Note: the PDK is modified. The flow below ran on IHP SG13G2 with a modified .lib file, in which the cells' delays, pin capacitances and power were randomly rescaled. The results are therefore not those of the original IHP SG13G2. The other PDK files (.lef, .gds, wire RC) are unchanged.

File: config.mk
export PLATFORM = ihp-sg13g2
export DESIGN_NAME = instruction_fetch
export DESIGN_NICKNAME = d
export VERILOG_FILES = /design/src/rtl/instruction_fetch_pkg.sv /design/src/rtl/instruction_fetch_queue.sv /design/src/rtl/instruction_fetch.sv
export SDC_FILE = /design/constraint.sdc
export NUM_CORES = 1
export LEC_CHECK = 0
export BUFFER_PORTS_ARGS = -buffer_cell sg13g2_buf_2
export CORE_MARGIN = 20
export CORE_UTILIZATION = 30
export CTS_CLUSTER_DIAMETER = 80
export DETAILED_ROUTE_END_ITERATION = 8
export GPL_TIMING_DRIVEN = 0
export HOLD_SLACK_MARGIN = 0.05
export LIB_FILES = /design/modified/sg13g2_stdcell_typ_1p20V_25C.lib
export SKIP_CTS_REPAIR_TIMING = 1
export SLEW_MARGIN = 10
export SYNTH_ARGS = -nofsm -noshare
export SYNTH_HDL_FRONTEND = slang
export SYNTH_SLANG_ARGS = --single-unit
File: constraint.sdc
create_clock -name clk -period 3.1 [get_ports clk]
set_input_delay 0.775 -clock clk [delete_from_list [all_inputs] [get_ports clk]]
set_output_delay 0.775 -clock clk [all_outputs]
set_load 0.005 [all_outputs]
File: src/rtl/instruction_fetch_pkg.sv
// Shared definitions for the instruction fetch front-end.
//   XLEN             datapath width
//   RESET_PC_DEFAULT default PC loaded on reset
//   INSTR_NOP        canonical no-op encoding (addi x0,x0,0)
//   fetch_entry_t    one queue entry: fetched word plus the PC it came from
//   word_align()     clears the byte-offset bits of an address
`timescale 1ns/1ps
package instruction_fetch_pkg;

  localparam int              XLEN             = 32;
  localparam logic [XLEN-1:0] RESET_PC_DEFAULT = 32'h0000_0000;
  localparam logic [XLEN-1:0] INSTR_NOP        = 32'h0000_0013;

  typedef struct packed {
    logic [XLEN-1:0] instr;
    logic [XLEN-1:0] pc;
  } fetch_entry_t;

  function automatic logic [XLEN-1:0] word_align(input logic [XLEN-1:0] addr);
    return {addr[XLEN-1:2], 2'b00};
  endfunction

endpackage

File: src/rtl/instruction_fetch_queue.sv
// fetch_queue: synchronous FIFO holding {instr, pc} entries between the ROM
// response and decode.
//   clk, rst_n  clock / async active-low reset
//   push, din   write an entry (ignored while flush is high)
//   pop         consume the head entry
//   flush       discard all entries; pop of the same cycle still counts as taken
//   full, empty occupancy flags
//   count       number of valid entries
//   head        entry at the read pointer (undefined contents when empty)
`timescale 1ns/1ps
module fetch_queue #(
  parameter int WIDTH = 64,
  parameter int DEPTH = 2
) (
  input  logic                     clk,
  input  logic                     rst_n,
  input  logic                     push,
  input  logic                     pop,
  input  logic                     flush,
  input  logic [WIDTH-1:0]         din,
  output logic                     full,
  output logic                     empty,
  output logic [$clog2(DEPTH):0]   count,
  output logic [WIDTH-1:0]         head
);

  localparam int AW   = $clog2(DEPTH);
  localparam int CNTW = AW + 1;

  logic [WIDTH-1:0] mem [DEPTH];
  logic [AW-1:0]    wr_ptr;
  logic [AW-1:0]    rd_ptr;
  logic [AW:0]      cnt;
  logic             do_push;
  logic             do_pop;

  assign empty   = (cnt == '0);
  assign full    = (cnt == CNTW'(DEPTH));
  assign do_pop  = pop & ~empty;
  // A pop frees the slot a same-cycle push lands in, so full+pop+push is legal.
  assign do_push = push & (~full | do_pop);
  assign count   = cnt;
  assign head    = mem[rd_ptr];

  always_ff @(posedge clk or negedge rst_n) begin
    if (!rst_n) begin
      wr_ptr <= '0;
      rd_ptr <= '0;
      cnt    <= '0;
    end else if (flush) begin
      wr_ptr <= '0;
      rd_ptr <= '0;
      cnt    <= '0;
    end else begin
      if (do_push) wr_ptr <= wr_ptr + 1'b1;
      if (do_pop)  rd_ptr <= rd_ptr + 1'b1;
      cnt <= cnt + {{AW{1'b0}}, do_push} - {{AW{1'b0}}, do_pop};
    end
  end

  always_ff @(posedge clk) begin
    if (do_push && !flush) mem[wr_ptr] <= din;
  end

endmodule

File: src/rtl/instruction_fetch.sv
// instruction_fetch: PC register and sequential read issue to a synchronous
// instruction ROM (1-cycle latency), response queue, valid/ready to decode,
// and redirect (branch/jump) handling.
//   clk             system clock
//   btn2            async active-low reset
//   rom_rd_en       read strobe, rom_addr sampled on the same edge
//   rom_addr        word-aligned read address (= pc)
//   rom_data        ROM word, valid the cycle after a sampled read
//   redirect_valid  one-cycle pulse: flush and restart at redirect_pc
//   redirect_pc     redirect target (low two bits forced to zero)
//   instr_valid     head of queue holds a valid instruction
//   instr, instr_pc head instruction and its PC (zero when invalid)
//   instr_ready     decode accepts the head this cycle
`timescale 1ns/1ps
module instruction_fetch
  import instruction_fetch_pkg::*;
#(
  parameter logic [XLEN-1:0] RESET_PC    = RESET_PC_DEFAULT,
  parameter int              QUEUE_DEPTH = 2
) (
  input  logic            clk,
  input  logic            btn2,
  output logic            rom_rd_en,
  output logic [XLEN-1:0] rom_addr,
  input  logic [XLEN-1:0] rom_data,
  input  logic            redirect_valid,
  input  logic [XLEN-1:0] redirect_pc,
  output logic            instr_valid,
  output logic [XLEN-1:0] instr,
  output logic [XLEN-1:0] instr_pc,
  input  logic            instr_ready
);

  localparam int CW = $clog2(QUEUE_DEPTH) + 1;
  localparam int OW = CW + 1;

  logic [XLEN-1:0] pc;
  logic [XLEN-1:0] req_pc;
  logic            inflight;
  logic            req_epoch;
  logic            epoch;

  logic [CW-1:0]   q_count;
  logic            q_full;
  logic            q_empty;
  fetch_entry_t    q_head;
  fetch_entry_t    push_entry;
  logic            pop;
  logic            resp_ok;
  logic            push;
  logic [OW-1:0]   occupancy;
  logic            issue_ok;

  assign instr_valid = ~q_empty;
  assign pop         = instr_valid & instr_ready;

  // Entries left after this cycle's pop plus the response already on its way
  // must leave room for the word about to be requested.
  assign occupancy = {1'b0, q_count} - {{CW{1'b0}}, pop} + {{CW{1'b0}}, inflight};
  assign issue_ok  = (occupancy < OW'(QUEUE_DEPTH));

  // btn2 gating keeps the strobe low while reset is held.
  assign rom_rd_en = btn2 & ~redirect_valid & issue_ok;
  assign rom_addr  = pc;

  // Responses tagged with an older epoch belong to a discarded fetch stream.
  assign resp_ok = inflight & (req_epoch == epoch);
  assign push    = resp_ok & (~q_full | pop);

  assign push_entry.instr = rom_data;
  assign push_entry.pc    = req_pc;

  assign instr    = q_empty ? '0 : q_head.instr;
  assign instr_pc = q_empty ? '0 : q_head.pc;

  always_ff @(posedge clk or negedge btn2) begin
    if (!btn2) begin
      pc        <= RESET_PC;
      req_pc    <= '0;
      inflight  <= 1'b0;
      req_epoch <= 1'b0;
      epoch     <= 1'b0;
    end else begin
      inflight <= rom_rd_en;
      if (rom_rd_en) begin
        req_pc    <= pc;
        req_epoch <= epoch;
      end
      if (redirect_valid) begin
        pc    <= word_align(redirect_pc);
        epoch <= ~epoch;
      end else if (rom_rd_en) begin
        pc <= pc + 32'd4;
      end
    end
  end

  fetch_queue #(
    .WIDTH ($bits(fetch_entry_t)),
    .DEPTH (QUEUE_DEPTH)
  ) u_queue (
    .clk   (clk),
    .rst_n (btn2),
    .push  (push),
    .pop   (pop),
    .flush (redirect_valid),
    .din   (push_entry),
    .full  (q_full),
    .empty (q_empty),
    .count (q_count),
    .head  (q_head)
  );

endmodule

File: ihp-sg13g2_excerpts/config.mk
# Excerpt of ihp-sg13g2/config.mk
# The design's config.mk overrides what is set with ?=.
export DONT_USE_CELLS += \
sg13g2_lgcp_1 \
sg13g2_sighold \
sg13g2_slgcp_1 \
sg13g2_dfrbp_2
export CORE_MARGIN ?= 17.5
export PLACE_DENSITY ?= 0.65
export MIN_ROUTING_LAYER    ?= Metal2
export MAX_ROUTING_LAYER    ?= Metal5
File: ihp-sg13g2_excerpts/tech.lef
# Excerpt of ihp-sg13g2/lef/sg13g2_tech.lef
LAYER Metal2
  TYPE ROUTING ;
  DIRECTION VERTICAL ;
  PITCH 0.48 ;
  WIDTH 0.20 ;
END Metal2
LAYER Metal3
  TYPE ROUTING ;
  DIRECTION HORIZONTAL ;
  PITCH 0.42 ;
  WIDTH 0.20 ;
END Metal3
LAYER Metal4
  TYPE ROUTING ;
  DIRECTION VERTICAL ;
  PITCH 0.48 ;
  WIDTH 0.20 ;
END Metal4
LAYER Metal5
  TYPE ROUTING ;
  DIRECTION HORIZONTAL ;
  PITCH 0.42 ;
  WIDTH 0.20 ;
END Metal5
# Excerpt of ihp-sg13g2/lef/sg13g2_stdcell.lef
SITE CoreSite
  CLASS CORE ;
  SIZE 0.48 BY 3.78 ;
END CoreSite
File: ihp-sg13g2_excerpts/setRC.tcl
# Excerpt of ihp-sg13g2/setRC.tcl
# Resistance in kohm and capacitance in pF, per um of wire. Final timing uses extracted values instead.
set_layer_rc -layer Metal2 -resistance 2.53519E-03 -capacitance 1.69121E-04
set_layer_rc -layer Metal3 -resistance 1.54329E-03 -capacitance 1.82832E-04
set_layer_rc -layer Metal4 -resistance 6.31424E-04 -capacitance 1.66454E-04
set_layer_rc -layer Metal5 -resistance 6.84051E-04 -capacitance 8.57431E-05
set_wire_rc -signal -resistance 2.07259E-03 -capacitance 1.73072E-04
set_wire_rc -clock -resistance 2.48603E-03 -capacitance 1.44812E-04
File: ihp-sg13g2_excerpts/modified/cells.lib
/* Modified .lib (not the original IHP SG13G2 values) */
/* An excerpt, not the whole library; the values are the modified ones that the flow read. Cells:
   for some kinds of gate, the type with the most instances after synthesis. Some cells of the worst
   setup path after layout are included. Delay tables are given for some arcs of that path, cut to
   the rows and columns near its slews and loads. Where several tables fit an arc's edges, the
   slowest sets its delay; tables that set no delay on this path are left out. The other tables are
   samples, cut to their first index points. Other cells, attributes and tables are omitted. */
/* /design/modified/sg13g2_stdcell_typ_1p20V_25C.lib (modified) */
library (sg13g2_stdcell_typ_1p20V_25C) {
  delay_model : table_lookup;
  capacitive_load_unit (1,pf);
  leakage_power_unit : "1pW";
  time_unit : "1ns";
  voltage_unit : "1V";
  input_threshold_pct_fall : 50;
  input_threshold_pct_rise : 50;
  nom_voltage : 1.2;
  output_threshold_pct_fall : 50;
  output_threshold_pct_rise : 50;
  slew_lower_threshold_pct_fall : 20;
  slew_lower_threshold_pct_rise : 20;
  slew_upper_threshold_pct_fall : 80;
  slew_upper_threshold_pct_rise : 80;
  power_lut_template (POWER_7x7ds1) {
    variable_1 : input_transition_time;
    variable_2 : total_output_net_capacitance;
  }
  lu_table_template (TIMING_DELAY_7x7ds1) {
    variable_1 : input_net_transition;
    variable_2 : total_output_net_capacitance;
  }
  power_lut_template (passive_POWER_7x1ds1) {
    variable_1 : input_transition_time;
  }
  cell (sg13g2_a21oi_1) {
    area : 9.072;
    cell_leakage_power : 174.005;
    pin (Y) {
      direction : "output";
      function : "!((A1*A2)+B1)";
    }
    pin (A1) {
      direction : "input";
      capacitance : 0.00364684;
      rise_capacitance : 0.00361296;
      fall_capacitance : 0.00368072;
    }
    pin (A2) {
      direction : "input";
      capacitance : 0.00368988;
      rise_capacitance : 0.00374594;
      fall_capacitance : 0.00363382;
    }
    pin (B1) {
      direction : "input";
      capacitance : 0.00348273;
      rise_capacitance : 0.00356805;
      fall_capacitance : 0.00339743;
    }
  }
  cell (sg13g2_a22oi_1) {
    area : 10.8486;
    pin (Y) {
      direction : "output";
      function : "!((A1*A2)+(B1*B2))";
      timing () {
        related_pin : "B2";
        timing_sense : negative_unate;
        timing_type : combinational;
        when : "(A1 * !A2)";
        cell_fall (TIMING_DELAY_7x7ds1) {
          index_1 ("0.0186, 0.0966");
          index_2 ("0.001, 0.0234");
          values ( \
            "0.0484438, 0.179911", \
            "0.0837904, 0.238587" \
          );
        }
      }
    }
    pin (A1) {
      direction : "input";
      capacitance : 0.00375537;
      rise_capacitance : 0.00372749;
      fall_capacitance : 0.00378325;
    }
    pin (A2) {
      direction : "input";
      capacitance : 0.00374578;
      rise_capacitance : 0.00380794;
      fall_capacitance : 0.00368364;
    }
    pin (B1) {
      direction : "input";
      capacitance : 0.00367582;
      rise_capacitance : 0.00384181;
      fall_capacitance : 0.00350985;
    }
    pin (B2) {
      direction : "input";
      capacitance : 0.00364862;
      rise_capacitance : 0.00372534;
      fall_capacitance : 0.00357192;
    }
  }
  cell (sg13g2_and2_1) {
    area : 9.072;
    pin (X) {
      direction : "output";
      function : "(A*B)";
      timing () {
        related_pin : "B";
        timing_sense : positive_unate;
        timing_type : combinational;
        cell_rise (TIMING_DELAY_7x7ds1) {
          index_1 ("0.0186, 0.0966");
          index_2 ("0.001, 0.0234");
          values ( \
            "0.0680298, 0.134119", \
            "0.0977107, 0.164557" \
          );
        }
      }
    }
    pin (A) {
      direction : "input";
      capacitance : 0.00302565;
      rise_capacitance : 0.0030278;
      fall_capacitance : 0.00302348;
    }
    pin (B) {
      direction : "input";
      capacitance : 0.00301798;
      rise_capacitance : 0.0030815;
      fall_capacitance : 0.00295446;
    }
  }
  cell (sg13g2_and3_1) {
    area : 12.7008;
    cell_leakage_power : 129.063;
    pin (X) {
      direction : "output";
      function : "(A*B*C)";
    }
    pin (A) {
      direction : "input";
      capacitance : 0.00301751;
      rise_capacitance : 0.00300903;
      fall_capacitance : 0.00302597;
    }
    pin (B) {
      direction : "input";
      capacitance : 0.00299215;
      rise_capacitance : 0.00304227;
      fall_capacitance : 0.00294203;
    }
    pin (C) {
      direction : "input";
      capacitance : 0.00300175;
      rise_capacitance : 0.00306617;
      fall_capacitance : 0.00293734;
    }
  }
  cell (sg13g2_buf_1) {
    area : 7.2576;
    cell_leakage_power : 131.277;
    pin (X) {
      direction : "output";
      function : "A";
    }
    pin (A) {
      direction : "input";
      capacitance : 0.00217285;
      rise_capacitance : 0.00220102;
      fall_capacitance : 0.00214469;
    }
  }
  cell (sg13g2_buf_2) {
    area : 9.072;
    pin (X) {
      direction : "output";
      function : "A";
      timing () {
        related_pin : "A";
        timing_sense : positive_unate;
        timing_type : combinational;
        cell_fall (TIMING_DELAY_7x7ds1) {
          index_1 ("0.0186, 0.0966, 0.174");
          index_2 ("0.0468, 0.078, 0.1296");
          values ( \
            "0.125019, 0.16086, 0.219489", \
            "0.163352, 0.199279, 0.257872", \
            "0.189625, 0.225709, 0.284291" \
          );
        }
      }
    }
    pin (A) {
      direction : "input";
      capacitance : 0.00251449;
      rise_capacitance : 0.00255648;
      fall_capacitance : 0.0024725;
    }
  }
  cell (sg13g2_dfrbpq_1) {
    area : 48.9888;
    cell_leakage_power : 495.201;
    pin (Q) {
      direction : "output";
      function : "IQ";
      timing () {
        related_pin : "CLK";
        timing_sense : non_unate;
        timing_type : rising_edge;
        cell_rise (TIMING_DELAY_7x7ds1) {
          index_1 ("0.0186, 0.0966, 0.174");
          index_2 ("0.001, 0.0234");
          values ( \
            "0.267294, 0.378861", \
            "0.33154, 0.44409", \
            "0.375434, 0.487777" \
          );
        }
      }
    }
    pin (CLK) {
      direction : "input";
      capacitance : 0.00293586;
      rise_capacitance : 0.00314751;
      fall_capacitance : 0.00268893;
      internal_power () {
        rise_power (passive_POWER_7x1ds1) {
          index_1 ("0.0186, 0.0966");
          values ( \
            "0.00618621, 0.00596988" \
          );
        }
      }
    }
    pin (D) {
      direction : "input";
      capacitance : 0.0015048;
      rise_capacitance : 0.0014941;
      fall_capacitance : 0.0015155;
    }
    pin (RESET_B) {
      direction : "input";
      capacitance : 0.00539186;
      rise_capacitance : 0.00540239;
      fall_capacitance : 0.00538308;
    }
    ff (IQ,IQN) {
      clear : "RESET_B'";
      clocked_on : "CLK";
      next_state : "D";
    }
  }
  cell (sg13g2_inv_1) {
    area : 5.4432;
    cell_leakage_power : 115.296;
    pin (Y) {
      direction : "output";
      function : "!(A)";
      timing () {
        related_pin : "A";
        timing_sense : negative_unate;
        timing_type : combinational;
        cell_rise (TIMING_DELAY_7x7ds1) {
          index_1 ("0.0186, 0.0966");
          index_2 ("0.001, 0.0234");
          values ( \
            "0.0257059, 0.106121", \
            "0.0497917, 0.159224" \
          );
        }
      }
    }
    pin (A) {
      direction : "input";
      capacitance : 0.00344094;
      rise_capacitance : 0.00350304;
      fall_capacitance : 0.00337885;
    }
  }
  cell (sg13g2_mux2_1) {
    area : 18.144;
    cell_leakage_power : 258.656;
    pin (X) {
      direction : "output";
      function : "(!S*A0)+(S*A1)";
      timing () {
        related_pin : "A0";
        timing_sense : positive_unate;
        timing_type : combinational;
        cell_rise (TIMING_DELAY_7x7ds1) {
          index_1 ("0.0186, 0.0966");
          index_2 ("0.001, 0.0234");
          values ( \
            "0.0987584, 0.187037", \
            "0.143152, 0.231846" \
          );
        }
      }
      internal_power () {
        related_pin : "S";
        rise_power (POWER_7x7ds1) {
          index_1 ("0.0186, 0.0966");
          index_2 ("0.001, 0.0234");
          values ( \
            "0.00726142, 0.0075659", \
            "0.00718834, 0.00747738" \
          );
        }
      }
    }
    pin (A0) {
      direction : "input";
      capacitance : 0.00333666;
      rise_capacitance : 0.00338761;
      fall_capacitance : 0.0032857;
    }
    pin (A1) {
      direction : "input";
      capacitance : 0.00346153;
      rise_capacitance : 0.00351228;
      fall_capacitance : 0.00341078;
    }
    pin (S) {
      direction : "input";
      capacitance : 0.00606037;
      rise_capacitance : 0.00611591;
      fall_capacitance : 0.00600484;
    }
  }
  cell (sg13g2_nand2_1) {
    area : 7.2576;
    cell_leakage_power : 120.243;
    pin (Y) {
      direction : "output";
      function : "!(A*B)";
      timing () {
        related_pin : "A";
        timing_sense : negative_unate;
        timing_type : combinational;
        cell_rise (TIMING_DELAY_7x7ds1) {
          index_1 ("0.0186, 0.0966, 0.174");
          index_2 ("0.001, 0.0234");
          values ( \
            "0.0304421, 0.116393", \
            "0.0585655, 0.173547", \
            "0.0726003, 0.218833" \
          );
        }
      }
      internal_power () {
        related_pin : "B";
        rise_power (POWER_7x7ds1) {
          index_1 ("0.0186, 0.0966, 0.174");
          index_2 ("0.001, 0.0234");
          values ( \
            "0.00120843, 0.00129983", \
            "0.00111393, 0.0012155", \
            "0.001186, 0.0011773" \
          );
        }
      }
    }
    pin (A) {
      direction : "input";
      capacitance : 0.0034054;
      rise_capacitance : 0.00345462;
      fall_capacitance : 0.00335618;
    }
    pin (B) {
      direction : "input";
      capacitance : 0.00351418;
      rise_capacitance : 0.00365332;
      fall_capacitance : 0.00337504;
    }
  }
  cell (sg13g2_nor2_1) {
    area : 7.2576;
    pin (Y) {
      direction : "output";
      function : "!(A+B)";
      timing () {
        related_pin : "B";
        timing_sense : negative_unate;
        timing_type : combinational;
        cell_rise (TIMING_DELAY_7x7ds1) {
          index_1 ("0.0966, 0.174, 0.3294");
          index_2 ("0.001, 0.0234");
          values ( \
            "0.0979747, 0.341356", \
            "0.118733, 0.397234", \
            "0.147061, 0.495375" \
          );
        }
      }
    }
    pin (A) {
      direction : "input";
      capacitance : 0.00343597;
      rise_capacitance : 0.00340376;
      fall_capacitance : 0.00346817;
    }
    pin (B) {
      direction : "input";
      capacitance : 0.00329854;
      rise_capacitance : 0.00338183;
      fall_capacitance : 0.00321523;
    }
  }
  cell (sg13g2_nor3_1) {
    area : 9.072;
    cell_leakage_power : 131.216;
    pin (Y) {
      direction : "output";
      function : "!(A+B+C)";
    }
    pin (A) {
      direction : "input";
      capacitance : 0.00340241;
      rise_capacitance : 0.00335625;
      fall_capacitance : 0.00344856;
    }
    pin (B) {
      direction : "input";
      capacitance : 0.00341515;
      rise_capacitance : 0.00340429;
      fall_capacitance : 0.00342602;
    }
    pin (C) {
      direction : "input";
      capacitance : 0.0032756;
      rise_capacitance : 0.00336308;
      fall_capacitance : 0.00318811;
    }
  }
  cell (sg13g2_o21ai_1) {
    area : 9.072;
    cell_leakage_power : 143.103;
    pin (Y) {
      direction : "output";
      function : "!((A1+A2)*B1)";
      timing () {
        related_pin : "A1";
        timing_sense : negative_unate;
        timing_type : combinational;
        cell_rise (TIMING_DELAY_7x7ds1) {
          index_1 ("0.0186, 0.0966, 0.174");
          index_2 ("0.001, 0.0234");
          values ( \
            "0.0802098, 0.268352", \
            "0.114418, 0.307238", \
            "0.136661, 0.340518" \
          );
        }
      }
    }
    pin (A1) {
      direction : "input";
      capacitance : 0.00387728;
      rise_capacitance : 0.00398381;
      fall_capacitance : 0.00377076;
    }
    pin (A2) {
      direction : "input";
      capacitance : 0.00384169;
      rise_capacitance : 0.00405667;
      fall_capacitance : 0.00362671;
    }
    pin (B1) {
      direction : "input";
      capacitance : 0.00369107;
      rise_capacitance : 0.00379456;
      fall_capacitance : 0.00358759;
    }
  }
  cell (sg13g2_or2_1) {
    area : 9.072;
    cell_leakage_power : 125.236;
    pin (X) {
      direction : "output";
      function : "(A+B)";
      timing () {
        related_pin : "A";
        timing_sense : positive_unate;
        timing_type : combinational;
        cell_rise (TIMING_DELAY_7x7ds1) {
          index_1 ("0.0186, 0.0966, 0.174");
          index_2 ("0.001, 0.0234");
          values ( \
            "0.0862411, 0.187182", \
            "0.143102, 0.244843", \
            "0.17977, 0.282842" \
          );
        }
      }
    }
    pin (A) {
      direction : "input";
      capacitance : 0.00264156;
      rise_capacitance : 0.00263145;
      fall_capacitance : 0.00265166;
    }
    pin (B) {
      direction : "input";
      capacitance : 0.00245792;
      rise_capacitance : 0.00251339;
      fall_capacitance : 0.00240244;
    }
  }
  cell (sg13g2_tiehi) {
    area : 7.2576;
    cell_leakage_power : 84.7765;
    pin (L_HI) {
      direction : "output";
      function : "1";
    }
  }
  cell (sg13g2_xnor2_1) {
    area : 14.5152;
    cell_leakage_power : 245.406;
    pin (Y) {
      direction : "output";
      function : "!(A^B)";
      timing () {
        related_pin : "A";
        timing_sense : non_unate;
        timing_type : combinational;
        cell_rise (TIMING_DELAY_7x7ds1) {
          index_1 ("0.0186, 0.0966, 0.174");
          index_2 ("0.001, 0.0234, 0.039");
          values ( \
            "0.0739787, 0.253524, 0.375832", \
            "0.111435, 0.297273, 0.420075", \
            "0.134704, 0.335059, 0.458922" \
          );
        }
      }
    }
    pin (A) {
      direction : "input";
      capacitance : 0.00556557;
      rise_capacitance : 0.00559843;
      fall_capacitance : 0.00553271;
    }
    pin (B) {
      direction : "input";
      capacitance : 0.00503743;
      rise_capacitance : 0.00505851;
      fall_capacitance : 0.00501634;
    }
  }
}
(results with the modified .lib)
== Cells and area after synthesis, for the excerpt's cell types ==
{| class="wikitable"
|+ Cells by type
! cell !! count !! area of all instances (um^2)
|-
| dfrbpq_1 || 191 || 9,356.9
|-
| mux2_1 || 159 || 2,884.9
|-
| nand2_1 || 104 || 754.8
|-
| a21oi_1 || 64 || 580.6
|-
| buf_1 || 34 || 246.8
|-
| o21ai_1 || 31 || 281.2
|-
| xnor2_1 || 27 || 391.9
|-
| inv_1 || 15 || 81.6
|-
| nor3_1 || 12 || 108.9
|-
| nor2_1 || 11 || 79.8
|-
| buf_2 || 7 || 63.5
|-
| and3_1 || 4 || 50.8
|-
| and2_1 || 2 || 18.1
|-
| or2_1 || 2 || 18.1
|-
| a22oi_1 || 1 || 10.8
|-
| tiehi || 1 || 7.3
|-
| types not in the excerpt (15) || 126 || 1,525.9
|-
| all cells || 791 || 16,462.0
|}

== Slew, load and delay along the final worst setup path ==
Loads are pin plus wire capacitance. Wire resistance can move a delay away from a plain table lookup.

* Path kind: input to output
* Input arrival: 0.7750 ns

{| class="wikitable"
|+ Arcs
! cell !! timing arc !! edges !! wire delay to the input (ns) !! input transition (ns) !! load (pF) !! cell delay (ns)
|-
| buf_4 || A -> X || rise -> rise || 0.0001 || 0.0001 || 0.0648 || 0.1136
|-
| buf_8 || A -> X || rise -> rise || 0.0029 || 0.0802 || 0.0534 || 0.1084
|-
| and2_1 || B -> X || rise -> rise || 0.0002 || 0.0414 || 0.0059 || 0.0912
|-
| a22oi_1 || B2 -> Y || rise -> fall || 0.0001 || 0.0370 || 0.0055 || 0.0844
|-
| buf_4 || A -> X || fall -> fall || 0.0001 || 0.1038 || 0.0165 || 0.1152
|-
| buf_2 || A -> X || fall -> fall || 0.0001 || 0.0303 || 0.0693 || 0.1557
|-
| nor2_1 || B -> Y || fall -> rise || 0.0010 || 0.1168 || 0.0040 || 0.1370
|-
| buf_2 || A -> X || rise -> rise || 0.0000 || 0.1135 || 0.0283 || 0.1440
|-
| buf_2 || A -> X || rise -> rise || 0.0003 || 0.0703 || 0.0410 || 0.1449
|-
| buf_4 || A -> X || rise -> rise || 0.0016 || 0.0948 || 0.0623 || 0.1652
|-
| buf_2 || A -> X || rise -> rise || 0.0010 || 0.0794 || 0.0082 || 0.0983
|}

* Data arrival time: 2.1403 ns
* Required time: 2.3250 ns
* Path slack: 0.1847 ns

(results with the modified .lib)
==> results.toml <==
[status]
status = "finished with violations"
violations = "fanout limit"

[timing]
whs_ps = 514
setup_ws_ps = 185
finalSetupViolations = 0
min_period_ps = 2920
slew_headroom_pct = 82.9
hold_viol = 0
drv_fanout = 1
rsz0062_at_grt = "true"
skew_ps = 8.91
worst_pin_slew_ps = 428
finalMaxSlewViolations = 0
fin_crit_sh_pct = 94.0
max_freq_mhz = 343
final.setup.tns_ps = 0

[synthesis]
synth.avg_cell_area_um2 = 20.8
netlist.area_leader.share_pct = 56.8
synth_area_leader_cell = "dfrbpq_1"
synth.area.top_cells = "dfrbpq_1 57%, mux2_1 18%, nand2_1 4.6%"
synthesis.area_um2 = 16500
ys_warn_count = 1
synth_cell_types = 31
ys.flop_type = "dfrbpq_1"
synth_seq_cells = 191
syn_inst = 791
ys_seq_area_share_pct = 56.8

[finish]
syn_to_final_growth_pct = 26.1
regArea_um2 = 9360
fill_cells = 3338
n_antenna_cell = 0
drive_gt1_share_pct = 21.1
nets = 1249
multi_input_area_um2 = 6220

[place]
place_congestion = 0.546
post-place-ws_ps = -695
dpl.hpwl_um = 29400
port_buffers = 157

[route]
drc_errors = 0
dr.pass1.iters = 4
drt_iter0_markers = 260
routedWlPerCell_um = 31.8
finalWirelength_um = 37500
final_antenna_net_count = 0
viasPerCell = 5.51
num_vias = 6505

[flow_run]
cap_violations = 0

[power]
peakVddDrop_mv = 3.05
power_density_nw_per_um2 = 272
leakage_nw = 3120
p_total_mw = 5.65

[setup_path]
end_kind = "primary output"
crit_type = "input port to primary output"
crit_fanout = 8
crit_path_start_kind = "input port"
required_ps = 2320
cp.arrival_ps = 2140

[cts]
clk_pin_slew_worst_paths_ps = 30
h-tree-depth = 5
insertion_delay_ps = 380
cts-root-buf = "buf_8"
cts_tree = "done"
cts.sinks = 191
cts.path.max_buffers = 3
cts_made_buffers = 49

[floorplanning]
fp.coreArea_um2 = 53900
rows = 61
die_area_um2 = 75200
die_y_um = 274
io_pins = 166
die_w_um = 274
well_tap_count = 0
start_util_pct = 30.5

[grt]
grt_first_pass_wirelength_um = 55300
antenna_found_initial = 0
grt.overflow.total = 0
track_usage_pct = 6.55
first_global_vias = 7119
grt_max_degree = 17

[hold_path]
hp-class = "flop to flop"
sequential cells by signal (all words and copies together), names as in the netlist:
name and cells:
u_queue.rd_ptr 1, epoch 1, req_pc 30, u_queue.wr_ptr 1
inflight 1, req_epoch 1, u_queue.count 2, rom_addr 30
u_queue.mem 124
cells by family after synthesis:
family | after synthesis | synth area share, %
XOR/XNOR | 32 | 2.82
flip-flops | 191 | 56.8
multiplexers | 159 | 17.5
other | 2 | 0.0882
buffers and inverters | 80 | 5.32
AND/OR/NAND/NOR | 228 | 11.8
AO/OA/AOI/OAI | 99 | 5.55
path summary, 6_finish.rpt:
path | from | to | slack, ps | cells past startpoint
setup / recovery | btn2 | rom_rd_en | 180 | 11
hold / removal | epoch$_DFFE_PN0P_ | epoch$_DFFE_PN0P_ | 510 | 1
setup reg to reg | u_queue.count[0]$_DFF_PN0_ | rom_addr[13]$_DFFE_PN0P_ | 790 | 10
hold reg to reg | epoch$_DFFE_PN0P_ | epoch$_DFFE_PN0P_ | 510 | 1
max in group asynchronous | btn2 | rom_addr[15]$_DFFE_PN0P_ | 1530 | 4
min in group asynchronous | btn2 | rom_addr[26]$_DFFE_PN0P_ | 720 | 1
placed cells by master, fill, tap and decap left out, drive strengths merged, types with 6 or more instances in the layout:
cell type,synthesis,final
nand3,6,6
buf,65,327
o21ai,31,31
nand2,104,104
nor3,12,12
tiehi,1,124
inv,15,16
mux2,159,159
xnor2,27,27
nand2b,64,64
nor2,11,11
dfrbpq,191,191
nor4,10,10
a21oi,65,65
cells in the mapped netlist (3+ instances only):
master,number
nand3b_1,3
dfrbpq_1,191
nor3_1,12
and4_1,3
buf_4,9
nand2_1,104
inv_1,15
nand3_1,6
o21ai_1,31
and3_1,4
nor2_1,11
nor4_1,8
xnor2_1,27
buf_8,15
buf_2,7
buf_1,34
a21oi_1,64
nand4_1,5
mux2_1,159
xor2_1,5
nand2b_1,64
layout make-up:
| cell class | instances | share of cell area [%] |
|---|---|---|
| Inverter | 15 | 0.393 |
| Timing Repair Buffer | 213 | 8.99 |
| Clock buffer | 49 | 7.24 |
| Buffer | 65 | 3.85 |
| Sequential cell | 191 | 45.1 |
| Clock inverter | 1 | 0.0262 |
| Tie cell | 128 | 4.47 |
| Multi-Input combinational cell | 518 | 30.0 |
where the power goes:
part / internal [mW] / switching (mW) / total [mW]
clock network: 1.06 / 0.777 / 1.84
registers: 2.46 / 0.324 / 2.79
logic: 0.514 / 0.512 / 1.03
worst max-delay path, stage by stage:
cell,delay (ps)
buf_4,110
buf_8,110
and2_1,90
a22oi_1,80
buf_4,120
buf_2,160
nor2_1,140
buf_2,140
buf_2,140
buf_4,170
buf_2,100
layer usage:
metal	wire, um	GRT usage (%)	vias up	part of all wire (%)
Metal1	-	-	3493	-
Metal2	19500	15.6	2944	52
Metal3	17600	11.1	68	47
Metal4	456	0	0	1.2
Metal5	0	0	-	0
through the flow:
| stage | utilization (%) | cells | area, um2 |
|---|---|---|---|
| finish | 38.5 | 1180 | 20800 |
| global route | 38.5 | 1180 | 20800 |
| CTS | 38.5 | 1182 | 20700 |
| detailed placement | 35.7 | 1132 | 19200 |
| global placement | 34.9 | 1074 | 18800 |
| floorplan | - | 917 | 17400 |
Power figures use the tool's default switching activity.
